$ cat src/rtl/hazard_scoreboard.sv
`default_nettype none
// ============================================================================
// hazard_scoreboard : in-flight register-write tracker for the ID stage.
//   Raises stall on read-after-write hazards and counts stall cycles.
//   Optional forwarding selects are enabled by defining FORWARDING_EN.
// Revision: 1.0
// ============================================================================
module hazard_scoreboard #(
  parameter int REG_ADDR_W    = 3,
  parameter int PIPE_DEPTH    = 4,
  parameter int FWD_MIN_STAGE = 1,
  parameter int LD_FWD_STAGE  = 2,
  parameter int CNT_W         = 16,
  localparam int FS_W         = $clog2(PIPE_DEPTH + 1)
) (
  input  logic                  clk,
  input  logic                  rst,
  input  logic                  issue_valid,
  input  logic                  issue_reg_write,
  input  logic                  issue_is_load,
  input  logic [REG_ADDR_W-1:0] issue_rd,
  input  logic                  src_a_valid,
  input  logic [REG_ADDR_W-1:0] src_a_addr,
  input  logic                  src_b_valid,
  input  logic [REG_ADDR_W-1:0] src_b_addr,
  input  logic                  flush,
  input  logic                  cnt_clear,
  output logic                  stall,
  output logic [FS_W-1:0]       fwd_sel_a,
  output logic [FS_W-1:0]       fwd_sel_b,
  output logic [FS_W-1:0]       inflight_count,
  output logic [CNT_W-1:0]      stall_cycles
);

`ifdef FORWARDING_EN
  localparam bit FWD_EN = 1'b1;
`else
  localparam bit FWD_EN = 1'b0;
`endif
  localparam logic [CNT_W-1:0] CNT_MAX = '1;

  logic [PIPE_DEPTH-1:0] valid_q, valid_d;
  logic [PIPE_DEPTH-1:0] ld_q, ld_d;
  logic [REG_ADDR_W-1:0] rd_q [PIPE_DEPTH];
  logic [REG_ADDR_W-1:0] rd_d [PIPE_DEPTH];
  logic [CNT_W-1:0]      cnt_q, cnt_d;

  logic                  push;
  logic [1:0]            src_vld;
  logic [REG_ADDR_W-1:0] src_addr [2];
  logic [1:0]            hit;
  logic [1:0]            hit_ld;
  logic [1:0]            unres;
  int                    hit_stage [2];
  logic [FS_W-1:0]       fsel [2];

  // Scan oldest to youngest so the youngest matching stage is the one kept.
  always_comb begin
    src_vld     = {src_b_valid, src_a_valid};
    src_addr[0] = src_a_addr;
    src_addr[1] = src_b_addr;
    hit         = '0;
    hit_ld      = '0;
    unres       = '0;
    for (int x = 0; x < 2; x++) begin
      hit_stage[x] = 0;
      fsel[x]      = '0;
      for (int s = PIPE_DEPTH - 1; s >= 0; s--) begin
        if (src_vld[x] && valid_q[s] && (rd_q[s] == src_addr[x])) begin
          hit[x]       = 1'b1;
          hit_ld[x]    = ld_q[s];
          hit_stage[x] = s;
        end
      end
      if (hit[x]) begin
        if (FWD_EN && (hit_ld[x] ? (hit_stage[x] >= LD_FWD_STAGE)
                                 : (hit_stage[x] >= FWD_MIN_STAGE)))
          fsel[x] = FS_W'(hit_stage[x] + 1);
        else
          unres[x] = 1'b1;
      end
    end
  end

  always_comb begin
    stall     = issue_valid & ~flush & (|unres);
    push      = issue_valid & issue_reg_write & ~stall & ~flush;
    fwd_sel_a = fsel[0];
    fwd_sel_b = fsel[1];
  end

  // A flush kills the stage-0 write instead of letting it age into stage 1.
  always_comb begin
    valid_d[0] = push;
    rd_d[0]    = issue_rd;
    ld_d[0]    = issue_is_load;
    for (int s = 1; s < PIPE_DEPTH; s++) begin
      valid_d[s] = valid_q[s-1] & ~(flush && (s == 1));
      rd_d[s]    = rd_q[s-1];
      ld_d[s]    = ld_q[s-1];
    end
  end

  always_comb begin
    cnt_d = cnt_q;
    if (cnt_clear)
      cnt_d = '0;
    else if (stall && (cnt_q != CNT_MAX))
      cnt_d = cnt_q + CNT_W'(1);
  end

  always_ff @(posedge clk) begin
    if (rst) begin
      valid_q <= '0;
      cnt_q   <= '0;
    end else begin
      valid_q <= valid_d;
      cnt_q   <= cnt_d;
    end
  end

  always_ff @(posedge clk) begin
    ld_q <= ld_d;
    for (int s = 0; s < PIPE_DEPTH; s++)
      rd_q[s] <= rd_d[s];
  end

  always_comb begin
    inflight_count = FS_W'($countones(valid_q));
    stall_cycles   = cnt_q;
  end

endmodule
`default_nettype wire

$ cat config.mk
export PLATFORM = asap7
export DESIGN_NAME = hazard_scoreboard
export DESIGN_NICKNAME = d
export VERILOG_FILES = /design/src/rtl/hazard_scoreboard.sv
export SDC_FILE = /design/constraint.sdc
export NUM_CORES = 1
export LEC_CHECK = 0
export BUFFER_PORTS_ARGS = -buffer_cell BUFx2_ASAP7_75t_R
export CORE_MARGIN = 1
export CORE_UTILIZATION = 47
export CORNER = WC
export CTS_CLUSTER_SIZE = 30
export DETAILED_ROUTE_END_ITERATION = 12
export GPL_TIMING_DRIVEN = 0
export PLACE_DENSITY = 0.79
export SYNTH_ARGS = -nofsm -noshare
export SYNTH_HDL_FRONTEND = slang
export SYNTH_SLANG_ARGS = --single-unit
$ cat constraint.sdc
# times in ps, capacitances in fF
create_clock -name clk -period 415 [get_ports clk]
set_input_delay 41.5 -clock clk [delete_from_list [all_inputs] [get_ports clk]]
set_output_delay 41.5 -clock clk [all_outputs]
set_load 1 [all_outputs]
==> results of run 1 <==
==> flip-flops by register name (all words and copies together) (netlist names) <==
name / flops
stall_cycles: 16
rd_q: 12
valid_q: 4
==> critical path: stages, from the launching register on <==
cell and delay [ps]:
DFFHQNx1_ASAP7_75t_R 100, XNOR2x2_ASAP7_75t_R 61, OR5x1_ASAP7_75t_R 72, AND4x2_ASAP7_75t_R 42, NAND2x2_ASAP7_75t_R 22, AND2x2_ASAP7_75t_R 30, BUFx3_ASAP7_75t_R 24
==> per-stage QoR <==
step	area [um2]	utilization	std cells
3_3_place_gp	29.70	0.5803	279
5_1_grt	33.88	0.6621	325
4_1_cts	33.01	0.6450	317
2_1_floorplan	25.56	-	191
6_report	33.88	0.6621	325
3_5_place_dp	29.70	0.5803	279
==> placed cells by master (no fill, tap or decap), types with 5 or more instances in the layout <==
| master | synthesis | final |
|---|---|---|
| BUFx2_ASAP7_75t_R | 7 | 74 |
| INVx1_ASAP7_75t_R | 33 | 33 |
| DFFHQNx1_ASAP7_75t_R | 32 | 32 |
| XNOR2x2_ASAP7_75t_R | 26 | 26 |
| OR5x1_ASAP7_75t_R | 11 | 11 |
| BUFx6f_ASAP7_75t_R | 5 | 9 |
| BUFx3_ASAP7_75t_R | 1 | 9 |
| OR3x1_ASAP7_75t_R | 8 | 8 |
| OA21x2_ASAP7_75t_R | 8 | 8 |
| AND3x1_ASAP7_75t_R | 7 | 7 |
| NOR2x1_ASAP7_75t_R | 7 | 7 |
| TIELOx1_ASAP7_75t_R | 1 | 6 |
| AO31x2_ASAP7_75t_R | 5 | 5 |
==> what timing repair did <==
| item | 4_1_cts | 5_1_grt |
|---|---|---|
| endpoints found under the hold margin | 7 | 0 |
| hold buffers | 9 | 0 |
| pin swaps | 24 | 16 |
| cloned | 2 | 0 |
| gates resized for setup | 11 | 9 |
| setup buffers | 22 | 9 |
| endpoints found under the setup margin | 18 | 20 |
==> worst max path at each step <==
| stage | startpoint | endpoint | slack [ps] | cells after the start |
|---|---|---|---|---|
| final | rd_q[2][1] | stall | -54 | 6 |
| after global routing | rd_q[0][1] | stall | -68 | 6 |
| after CTS | rd_q[0][0] | stall | -54 | 6 |
| after detailed placement | stall_cycles[8] | stall_cycles[10] | -60 | 7 |
| after global placement | stall_cycles[8] | stall_cycles[10] | -60 | 7 |
| after floorplan | stall_cycles[8] | stall_cycles[10] | -38 | 7 |
==> routing by layer <==
metal	part of all wire	vias to the layer above
M1	-	780
M2	0.36	981
M3	0.50	112
M4	0.090	33
M5	0.047	0
M6	0	0
M7	0	-
==> power breakdown <==
group	switching [W]	leakage, nW	internal [W]
combinational	0.00000650	377	0.0000119
sequential	0.00000147	87.9	0.0000716
clock	0.0000239	15.1	0.0000288
total	0.0000319	480	0.000112
==> area by class of cell <==
cell class	count	area (um2)
inverters	33	1.443
well taps	52	1.516
multi-input cells	107	13.31
clock buffers	8	0.8894
fillers	273	17.29
flip-flops and latches	32	9.331
plain buffers	9	0.8019
repair buffers	78	6.328
tie cells	6	0.2624
==> cells by family (layout without fill, tap and decap cells) <==
family / Yosys count / in the layout / share of synthesized area
AOI/OAI and AO/OA: 28 / 28 / 0.1486
DFF: 32 / 32 / 0.3687
other: 1 / 6 / 0.001728
xor gates and xnor gates: 26 / 26 / 0.1647
and+or+nand+nor: 52 / 52 / 0.1987
buffers and inverters: 46 / 128 / 0.1094
adders and majority gates: 1 / 1 / 0.008065
==> Yosys cell counts <==
library cell	count	area [um2]
OR5x1_ASAP7_75t_R	11	1.283
OA211x2_ASAP7_75t_R	3	0.3499
OR3x1_ASAP7_75t_R	8	0.6998
AND3x1_ASAP7_75t_R	7	0.6124
NOR2x1_ASAP7_75t_R	7	0.6124
INVx1_ASAP7_75t_R	33	1.443
OR4x1_ASAP7_75t_R	2	0.2041
AND3x2_ASAP7_75t_R	1	0.1021
OA21x2_ASAP7_75t_R	8	0.8165
BUFx6f_ASAP7_75t_R	5	0.7290
XNOR2x2_ASAP7_75t_R	26	4.170
OR2x2_ASAP7_75t_R	3	0.2624
OAI21x1_ASAP7_75t_R	2	0.2333
AOI211x1_ASAP7_75t_R	1	0.1750
AND4x1_ASAP7_75t_R	6	0.6124
AO21x1_ASAP7_75t_R	4	0.3499
OA31x2_ASAP7_75t_R	1	0.2187
AO31x2_ASAP7_75t_R	5	1.166
BUFx2_ASAP7_75t_R	7	0.5103
BUFx3_ASAP7_75t_R	1	0.08748
AND5x1_ASAP7_75t_R	1	0.1166
TIELOx1_ASAP7_75t_R	1	0.04374
DFFHQNx1_ASAP7_75t_R	32	9.331
FAx1_ASAP7_75t_R	1	0.2041
NAND2x1_ASAP7_75t_R	3	0.2624
AO21x2_ASAP7_75t_R	1	0.1021
AOI21x1_ASAP7_75t_R	3	0.3499
AND2x2_ASAP7_75t_R	3	0.2624
==> flow_metrics.py, run 1 <==
metrics = {
    "sta": {
        "timing_hold_violations_final": 0,
        "timing.hold.ws_ps": 9.439,
        "finalSetupViolations": 19,
        "slew_viol_final": 0,
        "unrepaired_setup_endpoints_after_global_routing": "true",
        "finClkSkew_ps": 7.082,
        "finalSetupTns_ps": -694.2,
        "timing_worst_slew_pin_value_ps": 77.72,
        "layout_min_cycle_time_ps": 468.6,
        "final_critical_path_setup_slack_ps": -53.58,
        "fin_crit_sh": 1.129,
        "clock.fmax_mhz": 2134,
        "relSlewSlack": 0.7571,
    },
    "die": {
        "floorplan.die.width_um": 9.338,
        "io_pins": 44,
        "num_rows": 26,
        "die_h_um": 9.338,
        "floorplan.initialDensity": 0.4946,
        "core_um2": 51.18,
        "floorplan.die_area_um2": 87.20,
    },
    "status": {
        "failed_checks": "negative setup slack",
        "result_of_the_run": "finished with violations",
    },
    "drt": {
        "routedWlPerCell_um": 1.502,
        "drt-m2-wl_um": 175,
        "detailed_routing_iteration_count_for_the_pre_antenna_repair_pass": 4,
        "drt-vias-per-instance": 5.865,
        "m4_length_um": 44,
        "detail-route-antenna-nets": 0,
        "vias": 1906,
        "drtIter0Drc": 44,
        "routed-wl-m3_um": 245,
        "detail_route.wirelength_um": 488,
        "detail_route.drc_violations": 0,
    },
    "worst_hold_path": {
        "worstHoldPathType": "in -> reg",
        "holdPathEnd": "valid_q[3]",
        "min_from": "rst",
        "min_delay_path_depth": 3,
    },
    "placement": {
        "globalplace.congestion": 0.5219,
        "io_buffer_count": 36,
        "place_hpwl_um": 336,
        "place_worst_setup_slack_ps": -59.96,
    },
    "global_route": {
        "grt.m4_usage": 0.02532,
        "globalRouteOverflowTotal": 0,
        "grt_first_pass_wirelength_um": 792,
        "grt-busiest-layer": "M3",
        "globalRoutem3Util": 0.1488,
        "grt_pass1_vias": 1786,
        "gr-usage-m2": 0.1406,
        "grtUsageTotal": 0.07066,
        "grt_start_max_net_pins": 11,
    },
    "critical_path": {
        "worst_ep_arrival_time_ps": 427,
        "timing.critical_path.required_ps": 374,
        "worstSetupEndpointType": "output pin",
        "worstSetupPathType": "reg -> out",
        "critical_path.reg2reg.endpoint": "stall_cycles[5]",
        "reg2reg_from": "rd_q[0][1]",
        "worstPathMaxFanout": 4,
        "worst-r2r-cell-count": 7,
        "crit_path_start_kind": "flop",
        "regToRegSetupSlack_ps": -47,
    },
    "flow_run": {
        "cap_viol_max_count": 0,
    },
    "synthesis": {
        "synth_seq_cells": 32,
        "synth_area_per_cell_um2": 0.1361,
        "cell_count_after_synthesis": 186,
        "netlist_area_um2": 25.31,
        "synth-warning-count": 1,
        "ys_seq_area_frac": 0.3687,
        "synth_cell_type_count": 28,
    },
    "cts": {
        "worstSkewPairLatency_ps": 75,
        "cts_tree": "done",
        "clock_pin_slew_on_the_worst_setup_and_hold_paths_ps": 48,
        "clockRootBuffer": "BUFx2_ASAP7_75t_R",
        "worst_case_clock_buffer_depth": 2,
        "cts_inserted_buffers": 5,
        "cts_max_level": 2,
        "clock_sink_count": 32,
    },
    "power_and_ir_drop": {
        "total_power_w": 0.0001446,
        "p_leak_nw": 479.8,
        "power_density_mw_per_mm2": 4269,
        "vdd_drop_max_mv": 1.517,
    },
    "cells_and_area": {
        "area_growth_pct": 33.87,
        "n_antenna_cell": 0,
        "final_net_count": 291,
        "post_route_cells_drive_above_1_share": 0.5495,
    },
}
No activity file was read; power rests on OpenSTA's default activity.
==> run 2: changes to the inputs <==
==> config.mk (replaced) <==
export PLATFORM = asap7
export DESIGN_NAME = hazard_scoreboard
export DESIGN_NICKNAME = d
export VERILOG_FILES = /design/src/rtl/hazard_scoreboard.sv
export SDC_FILE = /design/constraint.sdc
export NUM_CORES = 1
export LEC_CHECK = 0
export CORE_MARGIN = 1
export CORE_UTILIZATION = 47
export CORNER = WC
export CTS_CLUSTER_SIZE = 30
export DETAILED_ROUTE_END_ITERATION = 12
export DONT_BUFFER_PORTS = 1
export GPL_TIMING_DRIVEN = 0
export HOLD_SLACK_MARGIN = 6.0
export PLACE_DENSITY = 0.72
export SYNTH_ARGS = -nofsm -noshare
export SYNTH_HDL_FRONTEND = slang
export SYNTH_SLANG_ARGS = --single-unit
==> flow_metrics.py, run 2 (synthesized netlist as in run 1, its figures left out) <==
metrics = {
    "status": {
        "result_of_the_run": "finished with violations",
        "failed_checks": "negative setup slack",
    },
    "drt": {
        "detailed_routing_iteration_count_for_the_pre_antenna_repair_pass": 4,
        "drtIter0Drc": 30,
        "vias": 1728,
        "detail_route.wirelength_um": 462,
        "detail_route.drc_violations": 0,
        "routedWlPerCell_um": 1.582,
        "drt-vias-per-instance": 5.918,
        "detail-route-antenna-nets": 0,
    },
    "sta": {
        "timing_hold_violations_final": 0,
        "clock.fmax_mhz": 2168,
        "layout_min_cycle_time_ps": 461.2,
        "timing_worst_slew_pin_value_ps": 77.96,
        "final_critical_path_setup_slack_ps": -46.19,
        "fin_crit_sh": 1.111,
        "timing.hold.ws_ps": 10.26,
        "finalSetupViolations": 17,
        "relSlewSlack": 0.7564,
        "slew_viol_final": 0,
        "unrepaired_setup_endpoints_after_global_routing": "true",
        "finClkSkew_ps": 6.419,
    },
    "power_and_ir_drop": {
        "power_report.internal_total_w": 0.0001111,
        "combinationalPowerShare": 0.113,
        "p_seq_frac": 0.516,
        "share_clk_of_total_power": 0.371,
        "vdd_drop_max_mv": 1.319,
        "power_density_mw_per_mm2": 4517,
        "switching_share": 0.2130,
        "net_switching_power_w": 0.00003018,
        "p_leak_nw": 407.7,
    },
    "cts": {
        "holdBufCountCts": 19,
        "clock_sink_count": 32,
        "cts_max_level": 2,
        "clockRootBuffer": "BUFx2_ASAP7_75t_R",
        "cts_tree": "done",
        "worst_case_clock_buffer_depth": 2,
        "clock_pin_slew_on_the_worst_setup_and_hold_paths_ps": 47,
        "worstSkewPairLatency_ps": 75,
        "cts_inserted_buffers": 5,
    },
    "critical_path": {
        "regToRegSetupSlack_ps": -46,
        "worstPathMaxFanout": 5,
        "cpLargestDelayFamily": "simple AND/OR/NAND/NOR gates",
        "timing.critical_path.depth": 7,
        "cp_cell_sequence": "XNOR2x2, OR5x1, AND4x2, AOI21x1, BUFx6f, AND4x1, OA21x2",
        "critical_path.reg2reg.endpoint": "stall_cycles[9]",
        "worstSetupEndpointType": "flop",
        "worst_ep_arrival_time_ps": 517,
        "cp.buffers_inverters": 1,
        "slowest_delay_ps": 100,
        "worstSetupPathType": "reg -> reg",
        "timing.critical_path.required_ps": 471,
        "cpMaxStageDelayCell": "DFFHQNx1_ASAP7_75t_R",
        "critPathLaunch": "rd_q[1][1]",
        "reg2reg_from": "rd_q[1][1]",
        "crit_path_start_kind": "flop",
        "crit_path_end": "stall_cycles[9]",
        "worst-r2r-cell-count": 7,
    },
    "worst_hold_path": {
        "min_from": "cnt_clear",
        "worstHoldPathType": "in -> reg",
    },
    "global_route": {
        "grtUsageTotal": 0.06844,
        "globalRouteOverflowTotal": 0,
        "grt_start_max_net_pins": 11,
        "grt_first_pass_wirelength_um": 748,
        "grt_pass1_vias": 1716,
    },
    "placement": {
        "post_place_instance_area_um2": 27.08,
        "io_buffer_count": 0,
        "place_hpwl_um": 324.3,
        "globalplace.congestion": 0.5181,
    },
    "cells_and_area": {
        "post-route-cell-area_um2": 31.38,
        "area_growth_pct": 23.96,
        "post_route_cells_drive_above_1_share": 0.4958,
        "layout_commonest_cell": "BUFx2_ASAP7_75t_R",
        "multiInputGateArea_um2": 13.43,
        "num-fill-cells": 304,
        "final_net_count": 258,
        "highest_count_cells_in_the_layout_ignoring_fill_and_taps": "BUFx2_ASAP7_75t_R (46), INVx1_ASAP7_75t_R (33), DFFHQNx1_ASAP7_75t_R (32), XNOR2x2_ASAP7_75t_R (26), OR5x1_ASAP7_75t_R (11)",
        "regArea_um2": 9.331,
        "largest_register_ffs": 16,
        "n_antenna_cell": 0,
    },
    "flow_run": {
        "cap_viol_max_count": 0,
    },
    "die": {
        "core_um2": 51.18,
        "die_h_um": 9.338,
        "io_pins": 44,
        "num_rows": 26,
        "floorplan.die_area_um2": 87.20,
        "floorplan.initialDensity": 0.4946,
        "floorplan.die.width_um": 9.338,
    },
}
## run 2: worst min-delay path by stage
stage	end	slack, ps	depth (start not counted)
final	stall_cycles[1]	10	2
after global routing	stall_cycles[1]	5	2
after CTS	stall_cycles[7]	6	2
after detailed placement	rd_q[0][2]	26	0
after global placement	rd_q[0][1]	26	0
after floorplan	rd_q[0][0]	25	0
## run 2: final cells by class
type                       instances  area share
tap                               52     0.04833
inverter                          33     0.04600
tie                                6    0.008364
timing repair buffer              45      0.1180
clock buffer                       8     0.02835
multi-input combinational        107      0.4280
sequential                        32      0.2974
buffer                             9     0.02556
## run 2: power by group through the flow
| stage | clock network [W] | registers, W | logic (W) |
|---|---|---|---|
| after floorplan | 0 | 0.0000760 | 0.0000118 |
| after global placement | 0 | 0.0000762 | 0.0000126 |
| after detailed placement | 0 | 0.0000762 | 0.0000127 |
| after CTS | 0.0000537 | 0.0000732 | 0.0000156 |
| after global routing | 0.0000559 | 0.0000733 | 0.0000166 |
| final | 0.0000526 | 0.0000732 | 0.0000160 |
## run 2: routing by layer
metal / routed length, um / global-route usage
M7: 0 / 0
M6: 0 / 0
M5: 34 / 0.03671
M4: 46 / 0.02954
M3: 219 / 0.1379
M2: 161 / 0.1309
## run 2: metrics by stage
step | std cells | total power, W | setup WS, ps | TNS, ps | utilization
after floorplan | 191 | 0.00008783 | -38.30 | -318.7 | -
after global placement | 243 | 0.00008877 | -61.03 | -634.3 | 0.5291
after detailed placement | 243 | 0.00008884 | -60.89 | -632.5 | 0.5291
after CTS | 286 | 0.0001425 | -50.27 | -573.7 | 0.6026
after global routing | 292 | 0.0001458 | -60.62 | -804.5 | 0.6131
final | 292 | 0.0001417 | -46.19 | -541.8 | 0.6131
## run 2: timing repair
| item | 4_1_cts | 5_1_grt |
|---|---|---|
| resized for setup | 8 | 6 |
| setup endpoints to repair | 18 | 19 |
| cloned | 2 | 0 |
| endpoints found under the hold margin | 9 | 1 |
| setup buffers | 16 | 9 |
| pin swaps | 13 | 19 |
## run 2: worst reg2reg max path, delay by kind of cell (launching register included)
kind            cells  stage delay, ps
simple gates        3             163
flops               1             100
compound gates      2              76
xor+xnor            1              61
buf+inv             1              42
==> run 3: changes to the inputs <==
==> constraint.sdc (replaced) <==
# times in ps, capacitances in fF
create_clock -name clk -period 415 [get_ports clk]
set_input_delay 41.5 -clock clk [delete_from_list [all_inputs] [get_ports clk]]
set_output_delay 41.5 -clock clk [all_outputs]
set_load 5 [all_outputs]
==> flow_metrics.py, run 3 (synthesized netlist as in run 1, its figures left out) <==
metrics = {
    "global_route": {
        "grt_pass1_vias": 1696,
        "grt-busiest-layer": "M3",
        "globalRoutem3Util": 0.1343,
        "grt_first_pass_wirelength_um": 737,
        "gr-usage-m2": 0.1281,
        "grtUsageTotal": 0.06704,
        "grt_start_max_net_pins": 11,
        "globalRouteOverflowTotal": 0,
        "grt.m4_usage": 0.02860,
    },
    "sta": {
        "fin_crit_sh": 1.115,
        "timing_hold_violations_final": 0,
        "finalSetupViolations": 16,
        "slew_viol_final": 0,
        "unrepaired_setup_endpoints_after_global_routing": "true",
        "relSlewSlack": 0.6338,
        "final_critical_path_setup_slack_ps": -47.87,
        "layout_min_cycle_time_ps": 462.9,
        "finClkSkew_ps": 9.509,
        "timing_worst_slew_pin_value_ps": 117.2,
        "clock.fmax_mhz": 2160,
    },
    "die": {
        "io_pins": 44,
        "num_rows": 26,
        "core_um2": 51.18,
        "die_h_um": 9.338,
        "floorplan.die.width_um": 9.338,
        "floorplan.die_area_um2": 87.20,
        "floorplan.initialDensity": 0.4946,
    },
    "power_and_ir_drop": {
        "switching_share": 0.2234,
        "power_report.internal_total_w": 0.0001115,
        "p_leak_nw": 395.0,
        "p_seq_frac": 0.508,
        "combinationalPowerShare": 0.124,
        "power_density_mw_per_mm2": 4638,
        "total_power_w": 0.0001440,
        "share_clk_of_total_power": 0.368,
        "net_switching_power_w": 0.00003218,
        "vdd_drop_max_mv": 1.504,
    },
    "worst_hold_path": {
        "worstHoldPathType": "in -> reg",
    },
    "critical_path": {
        "slowest_delay_ps": 100,
        "worstSetupEndpointType": "output pin",
        "regToRegSetupSlack_ps": -38,
        "cp_cell_sequence": "XNOR2x2, OR5x1, AND4x2, NAND2x2, AND2x4",
        "cpMaxStageDelayCell": "DFFHQNx1_ASAP7_75t_R",
        "critical_path.reg2reg.endpoint": "stall_cycles[5]",
        "critPathLaunch": "rd_q[2][1]",
        "worstPathMaxFanout": 4,
        "timing.critical_path.required_ps": 374,
        "worst_ep_arrival_time_ps": 421,
        "worstSetupPathType": "reg -> out",
        "crit_path_start_kind": "flop",
        "worst-r2r-cell-count": 7,
        "reg2reg_from": "rd_q[0][0]",
        "crit_path_end": "stall",
    },
    "cells_and_area": {
        "n_antenna_cell": 0,
        "post_route_cells_drive_above_1_share": 0.4852,
        "count_of_placed_standard_cells_in_the_final_layout_fillers_left_out": 289,
        "largest_register_ffs": 16,
        "layout_commonest_cell": "BUFx2_ASAP7_75t_R",
        "final_net_count": 255,
        "highest_count_cells_in_the_layout_ignoring_fill_and_taps": "BUFx2_ASAP7_75t_R (43), INVx1_ASAP7_75t_R (33), DFFHQNx1_ASAP7_75t_R (32), XNOR2x2_ASAP7_75t_R (26), OR5x1_ASAP7_75t_R (11)",
        "area_growth_pct": 22.70,
    },
    "drt": {
        "routedWlPerCell_um": 1.571,
        "vias": 1721,
        "drt-vias-per-instance": 5.955,
        "detail_route.drc_violations": 0,
        "drtIter0Drc": 15,
        "detailed_routing_iteration_count_for_the_pre_antenna_repair_pass": 4,
        "detail-route-antenna-nets": 0,
        "detail_route.wirelength_um": 454,
    },
    "cts": {
        "worst_case_clock_buffer_depth": 2,
        "cts_max_level": 2,
        "clock_sink_count": 32,
        "worstSkewPairLatency_ps": 77,
        "cts_inserted_buffers": 5,
        "cts_tree": "done",
        "clock_pin_slew_on_the_worst_setup_and_hold_paths_ps": 52,
        "clockRootBuffer": "BUFx2_ASAP7_75t_R",
    },
    "status": {
        "result_of_the_run": "finished with violations",
        "failed_checks": "negative setup slack",
    },
    "flow_run": {
        "cap_viol_max_count": 0,
    },
    "placement": {
        "dp.cells": 243,
        "place_hpwl_um": 324.2,
        "globalplace.congestion": 0.5178,
        "io_buffer_count": 0,
    },
}
-- run 3: critical path, delay by kind of cell, from the launching register on --
kind,cells,cell delay (ps)
simple gates,4,182
flops,1,100
xor+xnor,1,62
-- run 3: how the worst min path moves through the flow --
stage | start | end | slack, ps | depth (start not counted)
global placement | issue_rd[1] | rd_q[0][1] | 26 | 0
CTS | cnt_clear | stall_cycles[1] | 8 | 2
global route | rst | stall_cycles[4] | 6 | 2
floorplan | issue_rd[0] | rd_q[0][0] | 25 | 0
finish | rst | stall_cycles[7] | 10 | 2
detailed placement | issue_rd[1] | rd_q[0][1] | 26 | 0
-- run 3: routing by layer --
layer	vias up	wire, um
M1	708	-
M2	871	165
M3	108	209
M4	34	42
M5	0	38
M6	0	0
M7	-	0
-- run 3: per-stage QoR --
stage / area (um2) / setup slack, ps / hold WS [ps] / util / TNS (ps)
2_1_floorplan: 25.56 / -38.37 / 25.48 / - / -321.9
3_3_place_gp: 27.08 / -61.45 / 25.52 / 0.5291 / -642.8
3_5_place_dp: 27.08 / -62.75 / 25.53 / 0.5291 / -662.1
4_1_cts: 30.90 / -51.31 / 7.613 / 0.6037 / -500.9
5_1_grt: 31.06 / -64.26 / 6.014 / 0.6068 / -733.3
6_report: 31.06 / -47.87 / 10.21 / 0.6068 / -467.9
-- run 3: cell type report --
| type | count | area, um2 |
|---|---|---|
| fillers | 274 | 20.12 |
| multi-input cells | 107 | 13.38 |
| flip-flops and latches | 32 | 9.331 |
| repair buffers | 42 | 3.426 |
| well taps | 52 | 1.516 |
| inverters | 33 | 1.443 |
| clock buffers | 8 | 0.8894 |
| plain buffers | 9 | 0.8019 |
| tie cells | 6 | 0.2624 |
-- run 3: power by group through the flow --
stage | registers, W | logic, W | clock network [W]
global placement | 0.0000762 | 0.0000140 | 0
CTS | 0.0000732 | 0.0000169 | 0.0000538
floorplan | 0.0000760 | 0.0000132 | 0
detailed placement | 0.0000762 | 0.0000141 | 0
global route | 0.0000733 | 0.0000185 | 0.0000558
finish | 0.0000732 | 0.0000178 | 0.0000530
-- run 3: what timing repair did --
action / in CTS / in global routing
hold endpoints to repair: 10 / 5
gates cloned: 2 / 0
pin swaps: 29 / 15
endpoints found under the setup margin: 19 / 20
resized for setup: 13 / 2
setup buffers: 18 / 2
hold buffers: 17 / 3
